<file path="src/rtl/syspe_stream_feeder.sv">
// Transmit side of the SysPE weight/act/accum vld-busy streams, fed from two host-loaded RAMs.
// Optional stall counter port enabled by defining SYSPE_FEEDER_STALL_CNT_EN.
module syspe_stream_feeder #(
    parameter int unsigned DEPTH = 16,
    parameter int unsigned AW    = 4,
    parameter int unsigned DW    = 8,
    parameter int unsigned ACCW  = 32
) (
    input  logic            clk,
    input  logic            rst,
    input  logic            wr_en,
    input  logic            wr_sel,
    input  logic [AW-1:0]   wr_addr,
    input  logic [DW-1:0]   wr_data,
    input  logic            start,
    input  logic [AW:0]     len,
    input  logic [ACCW-1:0] bias,
    output logic            active,
    output logic            done,
    input  logic            weight_out_busy,
    output logic            weight_out_vld,
    output logic [DW-1:0]   weight_out_data,
    input  logic            act_out_busy,
    output logic            act_out_vld,
    output logic [DW-1:0]   act_out_data,
    input  logic            accum_out_busy,
    output logic            accum_out_vld,
`ifdef SYSPE_FEEDER_STALL_CNT_EN
    output logic [15:0]     stall_cnt,
`endif
    output logic [ACCW-1:0] accum_out_data
);

    typedef enum logic [1:0] {StIdle, StRun, StDone} state_e;

    state_e          state_q, state_d;
    logic            done_q, done_d;
    logic [AW:0]     len_q, len_d;

    logic [DW-1:0]   wram_q [DEPTH];
    logic [DW-1:0]   aram_q [DEPTH];

    logic            w_vld_q, w_vld_d, a_vld_q, a_vld_d, c_vld_q, c_vld_d;
    logic [DW-1:0]   w_data_q, w_data_d, a_data_q, a_data_d;
    logic [ACCW-1:0] c_data_q, c_data_d;
    logic [AW:0]     w_idx_q, w_idx_d, a_idx_q, a_idx_d, c_idx_q, c_idx_d;
    logic [AW:0]     w_nxt, a_nxt, c_nxt;
    logic            accept;

    assign w_nxt = w_idx_q + (AW+1)'(1);
    assign a_nxt = a_idx_q + (AW+1)'(1);
    assign c_nxt = c_idx_q + (AW+1)'(1);

    always_comb begin
        state_d  = state_q;
        done_d   = 1'b0;
        len_d    = len_q;
        accept   = 1'b0;
        w_vld_d  = w_vld_q;
        a_vld_d  = a_vld_q;
        c_vld_d  = c_vld_q;
        w_data_d = w_data_q;
        a_data_d = a_data_q;
        c_data_d = c_data_q;
        w_idx_d  = w_idx_q;
        a_idx_d  = a_idx_q;
        c_idx_d  = c_idx_q;
        unique case (state_q)
            StIdle: begin
                // done_q high means the previous burst ended this cycle; start is ignored
                if (start && !done_q) begin
                    if (len == '0) begin
                        done_d = 1'b1;
                    end else begin
                        accept   = 1'b1;
                        len_d    = (len > (AW+1)'(DEPTH)) ? (AW+1)'(DEPTH) : len;
                        state_d  = StRun;
                        w_vld_d  = 1'b1;
                        a_vld_d  = 1'b1;
                        c_vld_d  = 1'b1;
                        w_data_d = wram_q[0];
                        a_data_d = aram_q[0];
                        c_data_d = bias;
                        w_idx_d  = '0;
                        a_idx_d  = '0;
                        c_idx_d  = '0;
                    end
                end
            end
            StRun: begin
                if (w_vld_q && !weight_out_busy) begin
                    w_idx_d = w_nxt;
                    if (w_nxt < len_q) begin
                        w_data_d = wram_q[w_nxt[AW-1:0]];
                    end else begin
                        w_vld_d = 1'b0;
                    end
                end
                if (a_vld_q && !act_out_busy) begin
                    a_idx_d = a_nxt;
                    if (a_nxt < len_q) begin
                        a_data_d = aram_q[a_nxt[AW-1:0]];
                    end else begin
                        a_vld_d = 1'b0;
                    end
                end
                if (c_vld_q && !accum_out_busy) begin
                    c_idx_d = c_nxt;
                    if (c_nxt >= len_q) begin
                        c_vld_d = 1'b0;
                    end
                end
                // Look at post-transfer counts so done appears the cycle after the last token
                if (w_idx_d == len_q && a_idx_d == len_q && c_idx_d == len_q) begin
                    state_d = StDone;
                    done_d  = 1'b1;
                end
            end
            StDone: begin
                state_d = StIdle;
            end
            default: begin
                state_d = StIdle;
            end
        endcase
    end

    always_ff @(posedge clk or posedge rst) begin
        if (rst) begin
            state_q  <= StIdle;
            done_q   <= 1'b0;
            len_q    <= '0;
            w_vld_q  <= 1'b0;
            a_vld_q  <= 1'b0;
            c_vld_q  <= 1'b0;
            w_data_q <= '0;
            a_data_q <= '0;
            c_data_q <= '0;
            w_idx_q  <= '0;
            a_idx_q  <= '0;
            c_idx_q  <= '0;
        end else begin
            state_q  <= state_d;
            done_q   <= done_d;
            len_q    <= len_d;
            w_vld_q  <= w_vld_d;
            a_vld_q  <= a_vld_d;
            c_vld_q  <= c_vld_d;
            w_data_q <= w_data_d;
            a_data_q <= a_data_d;
            c_data_q <= c_data_d;
            w_idx_q  <= w_idx_d;
            a_idx_q  <= a_idx_d;
            c_idx_q  <= c_idx_d;
        end
    end

    // RAM has no reset; contents survive a reset but are not relied upon
    always_ff @(posedge clk) begin
        if (state_q == StIdle && wr_en) begin
            if (wr_sel) begin
                aram_q[wr_addr] <= wr_data;
            end else begin
                wram_q[wr_addr] <= wr_data;
            end
        end
    end

`ifdef SYSPE_FEEDER_STALL_CNT_EN
    logic [15:0] stall_q, stall_d;

    always_comb begin
        stall_d = stall_q;
        if (accept) begin
            stall_d = '0;
        end else if (state_q == StRun && stall_q != 16'hFFFF &&
                     ((w_vld_q && weight_out_busy) || (a_vld_q && act_out_busy) ||
                      (c_vld_q && accum_out_busy))) begin
            stall_d = stall_q + 16'd1;
        end
    end

    always_ff @(posedge clk or posedge rst) begin
        if (rst) begin
            stall_q <= '0;
        end else begin
            stall_q <= stall_d;
        end
    end

    assign stall_cnt = stall_q;
`endif

    assign active          = (state_q != StIdle);
    assign done            = done_q;
    assign weight_out_vld  = w_vld_q;
    assign weight_out_data = w_data_q;
    assign act_out_vld     = a_vld_q;
    assign act_out_data    = a_data_q;
    assign accum_out_vld   = c_vld_q;
    assign accum_out_data  = c_data_q;

endmodule

</file>
<file path="config.mk">
export PLATFORM = asap7
export DESIGN_NAME = syspe_stream_feeder
export DESIGN_NICKNAME = d
export VERILOG_FILES = /design/src/rtl/syspe_stream_feeder.sv
export SDC_FILE = /design/constraint.sdc
export NUM_CORES = 1
export LEC_CHECK = 0
export BUFFER_PORTS_ARGS = -buffer_cell BUFx2_ASAP7_75t_R
export CORE_MARGIN = 1
export CORE_UTILIZATION = 40
export CORNER = BC
export DETAILED_ROUTE_END_ITERATION = 7
export SYNTH_ARGS = -nofsm -noshare
export SYNTH_HDL_FRONTEND = slang
export SYNTH_SLANG_ARGS = --single-unit
</file>
<file path="constraint.sdc">
# times in ps, capacitances in fF
create_clock -name clk -period 210 [get_ports clk]
set_input_delay 10.5 -clock clk [delete_from_list [all_inputs] [get_ports clk]]
set_output_delay 10.5 -clock clk [all_outputs]
set_load 1 [all_outputs]
</file>
==> run metrics, run 1 <==
status=finished with violations; failing checks=setup timing; DRC=0; Post-DP Area=253.9 um2; drt pass-1 iters=4; M4 wire len=545 um; Worst Skew=7.509 ps; #FFs+latches synth=330; Mapped Cells=1705; I/O Pins=110; die footprint=682.8 um2; Util after Layout=0.4854; Remaining Overflow, GRT=0; crit-path cells=BUFx6f > BUFx12f > BUFx12f > OA21x2 > AO21x1 > AO22x1 > AO221x1 > OA211x2 > AO21x1 > AOI21x1; max frequency=4147 MHz; Vias=17760; Nets=2193; Worst path max stage delay=47 ps; PwrDens=31600 mW/mm2; area grow syn2layout=20.59%; flop-to-flop setup slack=-31 ps; most common cell after layout, fill and taps aside=BUFx2; CP required=262 ps; commonest cells after routing, fill and taps aside=BUFx2, DFFHQNx1, OA21x2; Final Critical Period=241.1 ps; Static Leak=188.8 nW; final instance area=280.9 um2; Hold Fails Final Rpt=0; Hold Slack=2.857 ps; Ant. Diodes=0; die width=26.13 um; Core ar.=578.7 um2; final WL=5865 um; Starting Density=0.4025; Slew HR=0.5865; cell area after synthesis=232.9 um2; worst skew pair latency=72 ps; Die Y=26.13 um; GR Util All Layers=0.1003; yosys warns=1; sequential share of the synthesized area=0.4409; CP Max Fanout=5; setup repair after global routing missed its margin=yes; vias in the first global route=15530; WL per Instance=2.520 um; crit path from=w_idx_q[0]$_DFFE_PP0P_; worst min path class=in2reg; CTS clk-pin slew, worst paths=15 ps; Mean Syn Cell Area=0.1366 um2; Slowest-stage cell, CP=DFFASRHQNx1; # H-tree levels=1; Max-Cap Viols=0; crit path capture=weight_out_data[1]$_DFFE_PP0P_; Setup-failing EPs final=21; Worst Setup Path Type=reg2reg; Worst Slack Setup Final=-31.13 ps; critical path arrival=293 ps; library cells used by synthesis=39; ranking of synthesized cells by area=DFFHQNx1, DFFASRHQNx1, OA21x2, AO21x1, NAND2x1; 1st-iter DRT viols=410; Num Clock Sinks=330; reg2reg path depth=10; worst slew pin tran=132.3 ps; Final period util=1.148; first-pass GRT wire length=8746 um; maximum vdd ir drop=12.67 mV; Vias/cell=7.632; RR Endpoint=weight_out_data[1]$_DFFE_PP0P_; startpoint types=flip-flop; ys flop type=DFFHQNx1; I/O Buffers=109; total CTS buffers=19; Critical Path End Type=flip-flop; largest net degree at the start of global routing=41; Post-DP HPWL=3813 um; layout cell share with drive strength beyond 1=0.4509; # rows=89; Post-DRT Antenna Nets=0; routability congestion estimate=0.5675; wl on M2=2461 um; dpl ws=-25.24 ps; Root Driver=BUFx8; CTS tree=done; reg-to-reg startpoint=w_idx_q[0]$_DFFE_PP0P_; CTS Buffer Depth=3; Synth area leader=DFFHQNx1; M3 routed wirelength=2785 um; top cell type's share of synthesized area=0.3205; Max Slew Vio Count=0; fraction of synthesis flops using an asynchronous set or reset pin=0.2242
==> worst min-delay path by stage <==
stage	to	slack, ps	depth (start not counted)	from
after global placement	accum_out_data[0]$_DFFE_PP0P_	27	2	bias[0]
after global routing	w_idx_q[4]$_DFFE_PP0P_	1	5	weight_out_busy
after detailed placement	accum_out_data[0]$_DFFE_PP0P_	27	2	bias[0]
after floorplan	aram_q[10][6]$_DFFE_PP_	14	1	wr_data[6]
after CTS	aram_q[4][4]$_DFFE_PP_	0.2	2	wr_data[4]
final	aram_q[11][3]$_DFFE_PP_	3	2	wr_data[3]
==> per-layer routing <==
layer | share of wire | vias up | track usage
M7 | 0 | - | 0
M6 | 0.00034 | 0 | 0
M5 | 0.012 | 2 | 0.01045
M4 | 0.093 | 70 | 0.01728
M3 | 0.47 | 1079 | 0.2028
M2 | 0.42 | 9956 | 0.2562
M1 | - | 6653 | -
==> repair_timing <==
item,4_1_cts,5_1_grt
hold buffers,192,1
gates resized for setup,14,30
setup endpoints to repair,21,42
hold endpoints to repair,111,4
setup buffers,13,11
cloned,6,1
pin swaps,4,35
==> cells in the mapped netlist (13+ instances only) <==
cell / number
DFFHQNx1: 256
OA21x2: 238
AO21x1: 223
NAND2x1: 198
BUFx2: 132
NOR2x1: 112
INVx1: 103
DFFASRHQNx1: 74
OA211x2: 57
AND2x2: 37
OR2x2: 34
OA22x2: 26
XNOR2x2: 25
AO32x1: 21
AO22x1: 20
AOI21x1: 17
OR3x1: 17
AO221x1: 16
OA222x2: 13
==> stage by stage <==
| step | power (mW) | std cells | setup TNS, ps |
|---|---|---|---|
| after CTS | 8.701 | 2315 | -423.3 |
| after global routing | 9.098 | 2327 | -602.6 |
| final | 8.877 | 2327 | -501.2 |
| after detailed placement | 6.528 | 2070 | -440.7 |
| after global placement | 6.518 | 2070 | -410.2 |
| after floorplan | 5.594 | 1778 | -370.6 |
==> sequential cells by signal (all words and copies together) (netlist names) <==
register and flops:
a_idx_q 5, accum_out_data 32, accum_out_vld 1, act_out_data 8, act_out_vld 1, aram_q 128
c_idx_q 5, done 1, len_q 5, state_q 2, w_idx_q 5, weight_out_data 8
weight_out_vld 1, wram_q 128
==> critical path: cells and delay by family, from the launching register on <==
family / cells / cell delay, ps
compound gates: 7 / 128
flops: 1 / 47
buf+inv: 3 / 47
==> power by group <==
part / total [mW] / switching, mW / internal [mW]
Clock: 1.92 / 0.887 / 1.03
Combinational: 4.37 / 1.95 / 2.42
Sequential: 2.59 / 0.0932 / 2.50
Total: 8.88 / 2.93 / 5.95
==> cell families after synthesis <==
kind of cell               after synthesis  synth area share
AOI/OAI and AO/OA                      662            0.3028
xor gates and xnor gates                29           0.02009
other                                    1         0.0001878
buffers and inverters                  245           0.06604
DFF                                    330            0.4409
adders and majority gates                1         0.0005633
and+or+nand+nor                        437            0.1694
==> area by class of cell <==
class | instances | area, um2
sequential | 330 | 102.7
multi-input combinational | 1131 | 115.6
inverter | 103 | 4.564
fill | 2723 | 297.8
clock inverter | 5 | 0.8019
timing repair buffer | 477 | 41.20
tap | 178 | 5.190
tie | 74 | 3.237
clock buffer | 29 | 7.567
Note: power is estimated with default switching activity, not from simulation.
==> inputs of run 2 (changes only) <==
--- a/config.mk
+++ b/config.mk
@@ -6,6 +6,7 @@
 export NUM_CORES = 1
 export LEC_CHECK = 0
 export BUFFER_PORTS_ARGS = -buffer_cell BUFx2_ASAP7_75t_R
+export CORE_ASPECT_RATIO = 0.7
 export CORE_MARGIN = 1
 export CORE_UTILIZATION = 40
 export CORNER = BC
==> run metrics, run 2 (synthesis results as in run 1) <==
Core ar.=575.1 um2; CP required=264 ps; reg2reg path depth=8; maximum vdd ir drop=10.56 mV; most common cell after layout, fill and taps aside=BUFx2; CP Max Fanout=22; max frequency=4075 MHz; Util after Layout=0.4840; Worst Slack Setup Final=-35.41 ps; Final Critical Period=245.4 ps; worst min path class=in2reg; CTS clk-pin slew, worst paths=15 ps; I/O Buffers=109; Static Leak=186.0 nW; Vias/cell=7.653; DRC=0; GR Util All Layers=0.1009; die footprint=684.4 um2; # rows=74; Die Y=22.19 um; first-pass GRT wire length=8803 um; layout cell share with drive strength beyond 1=0.4476; CTS tree=done; Setup-failing EPs final=21; WL per Instance=2.526 um; Num Clock Sinks=330; Max-Cap Viols=0; Hold Fails Final Rpt=0; largest net degree at the start of global routing=39; drt pass-1 iters=6; failing checks=setup timing; Final period util=1.169; startpoint types=flip-flop; M3 routed wirelength=2458 um; Ant. Diodes=0; worst path buffer plus inverter count=2; I/O Pins=110; reg-to-reg startpoint=w_idx_q[0]$_DFFE_PP0P_; Worst Skew=10.70 ps; # H-tree levels=1; crit path from=w_idx_q[0]$_DFFE_PP0P_; number of fill cells=2796; Critical Path End Type=flip-flop; RR Endpoint=weight_out_data[0]$_DFFE_PP0P_; Starting Density=0.4051; Highest Signal Layer=M5; area grow syn2layout=19.49%; Post-DRT Antenna Nets=0; Slew HR=0.6132; total CTS buffers=18; commonest cells after routing, fill and taps aside=BUFx2, DFFHQNx1, OA21x2; area of the multi-input gates=115.7 um2; worst slew pin tran=123.8 ps; Remaining Overflow, GRT=0; Vias=17770; Register Area=102.7 um2; final WL=5865 um; CTS Buffer Depth=3; crit-path cells=BUFx3 > NAND2x1 > BUFx6f > OA222x2 > AO32x1 > OA211x2 > AO21x2 > AOI21x1; Worst path max stage delay=53 ps; Root Driver=BUFx8; 1st-iter DRT viols=483; Slowest-stage cell, CP=DFFASRHQNx1; Worst Setup Path Type=reg2reg; Final Non-Filler Cells=2322; setup repair after global routing missed its margin=yes; critical path arrival=299 ps; routability congestion estimate=0.5879; die width=30.84 um; crit path capture=weight_out_data[0]$_DFFE_PP0P_; Nets=2181; vias in the first global route=15460; CP top delay family=compound AO/OA/AOI/OAI gates; CP Depth=8; placed cell count=2078; PwrDens=30980 mW/mm2; status=finished with violations; wl on M2=2665 um; Hold Slack=3.777 ps; Max Slew Vio Count=0; worst skew pair latency=73 ps; Post-DP HPWL=3969 um; flop-to-flop setup slack=-35 ps; M4 wire len=632 um
-- run 2: cell count changes in the layout (fill, tap and decap cells not counted), sizes merged --
cell / delta
INV: +3
BUF: -15
CKINVDC: -1
-- run 2: final cells by class --
| type | instances | area share |
|---|---|---|
| Timing Repair Buffer | 466 | 0.1433 |
| Tie cell | 74 | 0.01163 |
| Clock buffer | 25 | 0.02289 |
| Inverter | 103 | 0.01634 |
| Tap cell | 186 | 0.01949 |
| Multi-Input combinational cell | 1131 | 0.4156 |
| Sequential cell | 330 | 0.3690 |
| Clock inverter | 7 | 0.001781 |
-- run 2: how the worst min path moves through the flow --
stage | startpoint | end | slack (ps) | cells past startpoint
after global placement | bias[11] | accum_out_data[11]$_DFFE_PP0P_ | 27 | 2
after global routing | bias[31] | accum_out_data[31]$_DFFE_PP0P_ | 1 | 6
after floorplan | wr_data[6] | aram_q[10][6]$_DFFE_PP_ | 14 | 1
after CTS | bias[1] | accum_out_data[1]$_DFFE_PP0P_ | 0.07 | 6
final | wr_data[1] | wram_q[7][1]$_DFFE_PP_ | 4 | 3
after detailed placement | bias[6] | accum_out_data[6]$_DFFE_PP0P_ | 27 | 2
-- run 2: routing by layer --
layer / vias to the layer above / track usage
M1: 6628 / -
M2: 9882 / 0.2769
M3: 1162 / 0.1770
M4: 99 / 0.02823
M5: 0 / 0.01309
M6: 0 / 0
M7: - / 0
-- run 2: repair_timing --
action / in CTS / in global routing
gates resized for setup: 13 / 18
cloned: 3 / 1
hold buffers: 190 / 0
pin swaps: 8 / 27
endpoints found under the hold margin: 174 / 0
setup endpoints to repair: 38 / 54
setup buffers: 10 / 8
-- run 2: worst reg2reg max path: stages, from the launching register on --
cell,delay [ps]
DFFASRHQNx1,53
BUFx3,25
NAND2x1,13
BUFx6f,19
OA222x2,43
AO32x1,26
OA211x2,25
AO21x2,22
AOI21x1,9
-- run 2: stage by stage --
| stage | worst slack [ps] | area [um2] | total power [mW] | TNS, ps |
|---|---|---|---|---|
| after floorplan | -28.23 | 236.7 | 5.594 | -370.6 |
| after global routing | -37.33 | 278.3 | 8.850 | -678.4 |
| final | -35.41 | 278.3 | 8.624 | -571.1 |
| after global placement | -30.75 | 254.4 | 6.617 | -557.4 |
| after CTS | -27.38 | 276.8 | 8.500 | -452.8 |
| after detailed placement | -31.07 | 254.4 | 6.634 | -581.2 |
-- run 2: report_power, final --
part | switching, mW | internal [mW]
Combinational | 1.93 | 2.40
Clock | 0.843 | 0.854
Sequential | 0.101 | 2.50
==> inputs of run 3 (changes only) <==
--- a/config.mk
+++ b/config.mk
@@ -11,6 +11,7 @@
 export CORE_UTILIZATION = 40
 export CORNER = BC
 export DETAILED_ROUTE_END_ITERATION = 7
+export GPL_TIMING_DRIVEN = 0
 export SYNTH_ARGS = -nofsm -noshare
 export SYNTH_HDL_FRONTEND = slang
 export SYNTH_SLANG_ARGS = --single-unit
==> constraint.sdc (replaced) <==
# times in ps, capacitances in fF
create_clock -name clk -period 225 [get_ports clk]
set_input_delay 11.25 -clock clk [delete_from_list [all_inputs] [get_ports clk]]
set_output_delay 11.25 -clock clk [all_outputs]
set_load 1 [all_outputs]
==> run metrics, run 3 (synthesis results as in run 1) <==
I/O Pins=110; Core ar.=575.1 um2; critical path arrival=302 ps; worst slew pin tran=114.8 ps; commonest cells after routing, fill and taps aside=BUFx2, DFFHQNx1, OA21x2; DRC=0; crit-path cells=BUFx6f > BUFx12f > BUFx12f > OA22x2 > AO32x1 > AO221x1 > OA211x2 > AO21x1 > AOI21x1; routability congestion estimate=0.5899; Hold Fails Final Rpt=0; Worst Skew=8.110 ps; die width=30.84 um; Slew HR=0.6412; layout cell share with drive strength beyond 1=0.4509; PwrDens=28710 mW/mm2; Worst Slack Setup Final=-22.71 ps; Crit path top cell by count=BUFx12f; Max-Cap Viols=0; Final Critical Period=247.7 ps; final WL=6429 um; Max Slew Vio Count=0; Die Y=22.19 um; Num Clock Sinks=330; maximum vdd ir drop=11.60 mV; largest net degree at the start of global routing=42; worst min path class=in2reg; Post-DP HPWL=4589 um; CTS Buffer Depth=3; Setup-failing EPs final=20; final instance area=276.1 um2; Final period util=1.101; Hold Slack=3.661 ps; Post-DP Area=249.8 um2; # rows=74; I/O Buffers=107; startpoint types=flip-flop; number of fill cells=2819; Root Driver=BUFx8; Worst path max stage delay=43 ps; CTS tree=done; first-pass GRT wire length=9434 um; CP Max Fanout=9; Critical Path End Type=flip-flop; GR Util All Layers=0.1113; 1st-iter DRT viols=518; Worst Setup Path Type=reg2reg; Post-DRT Antenna Nets=0; Starting Density=0.4051; Static Leak=181.3 nW; status=finished with violations; CTS clk-pin slew, worst paths=17 ps; die footprint=684.4 um2; worst skew pair latency=70 ps; drt pass-1 iters=4; worst path buffer plus inverter count=3; area grow syn2layout=18.55%; CP top delay family=compound AO/OA/AOI/OAI gates; Nets=2174; most common cell after layout, fill and taps aside=BUFx2; Ant. Diodes=0; # H-tree levels=1; Vias=17990; Remaining Overflow, GRT=0; Vias/cell=7.771; Pwr Total=7.926 mW; failing checks=setup timing; total CTS buffers=18; WL per Instance=2.777 um; setup repair after global routing missed its margin=yes; max frequency=4037 MHz; vias in the first global route=15820; Slowest-stage cell, CP=DFFASRHQNx1; CP required=279 ps
## run 3: cell types whose count changed in the layout (fill, tap and decap cells not counted), moves of 5 or more
| cell | previous run | this run |
|---|---|---|
| BUFx6f | 52 | 18 |
| BUFx2 | 302 | 385 |
| NAND2x1 | 194 | 185 |
| NAND2x2 | 4 | 13 |
| BUFx3 | 108 | 48 |
| INVx1 | 101 | 96 |
## run 3: power breakdown
part           internal, mW  leakage, nW  switching (mW)
sequential             2.33         40.2          0.0868
combinational          1.98          134            1.87
clock                 0.869         7.04           0.792
total                  5.18          181            2.74
## run 3: worst paths after layout
check	slack (ps)	to	startpoint	cells past startpoint
max in group asynchronous	160	act_out_data[7]$_DFFE_PP0P_	rst	7
hold reg to reg	44	wram_q[8][6]$_DFFE_PP_	wram_q[8][6]$_DFFE_PP_	2
setup / recovery	-23	act_out_data[1]$_DFFE_PP0P_	a_idx_q[1]$_DFFE_PP0P_	9
hold / removal	4	accum_out_data[26]$_DFFE_PP0P_	bias[26]	6
min in group asynchronous	6	accum_out_data[1]$_DFFE_PP0P_	rst	7
setup reg to reg	-23	act_out_data[1]$_DFFE_PP0P_	a_idx_q[1]$_DFFE_PP0P_	9
## run 3: worst register-to-register path: cells and delay by family, from the launching register on
family / cells / stage delay [ps]
buffers and inverters: 3 / 56
AOI/OAI and AO/OA: 6 / 134
DFF: 1 / 43
## run 3: cell type report
| class | instances | area (um2) | area share |
|---|---|---|---|
| Sequential cell | 330 | 102.7 | 0.3719 |
| Timing Repair Buffer | 339 | 25.97 | 0.09404 |
| Tie cell | 74 | 3.237 | 0.01172 |
| Clock buffer | 28 | 6.984 | 0.02529 |
| Clock inverter | 4 | 0.3062 | 0.001109 |
| Multi-Input combinational cell | 1129 | 116.0 | 0.4199 |
| Inverter | 103 | 4.636 | 0.01679 |
| Tap cell | 186 | 5.424 | 0.01964 |
| Buffer | 122 | 10.92 | 0.03955 |
## run 3: per-stage QoR
step	TNS (ps)	util	std cells	setup WS [ps]
floorplan	-96.45	-	1778	-13.23
global placement	-1262	0.4339	2071	-39.33
detailed placement	-1421	0.4344	2072	-40.12
CTS	-265.7	0.4780	2316	-16.07
global route	-452.3	0.4802	2315	-25.80
finish	-334.2	0.4802	2315	-22.71
## run 3: timing repair
action | 4_1_cts | 5_1_grt
setup buffers | 23 | 9
endpoints found under the setup margin | 152 | 98
hold buffers | 193 | 0
pin swaps | 13 | 5
gates resized for setup | 59 | 30
hold endpoints to repair | 322 | 0
cloned | 5 | 1
## run 3: per-layer routing
metal	GRT usage	wire length, um
M4	0.03803	786
M3	0.1975	2719
M2	0.2973	2810
M5	0.01291	111
M6	0	1
M7	0	0
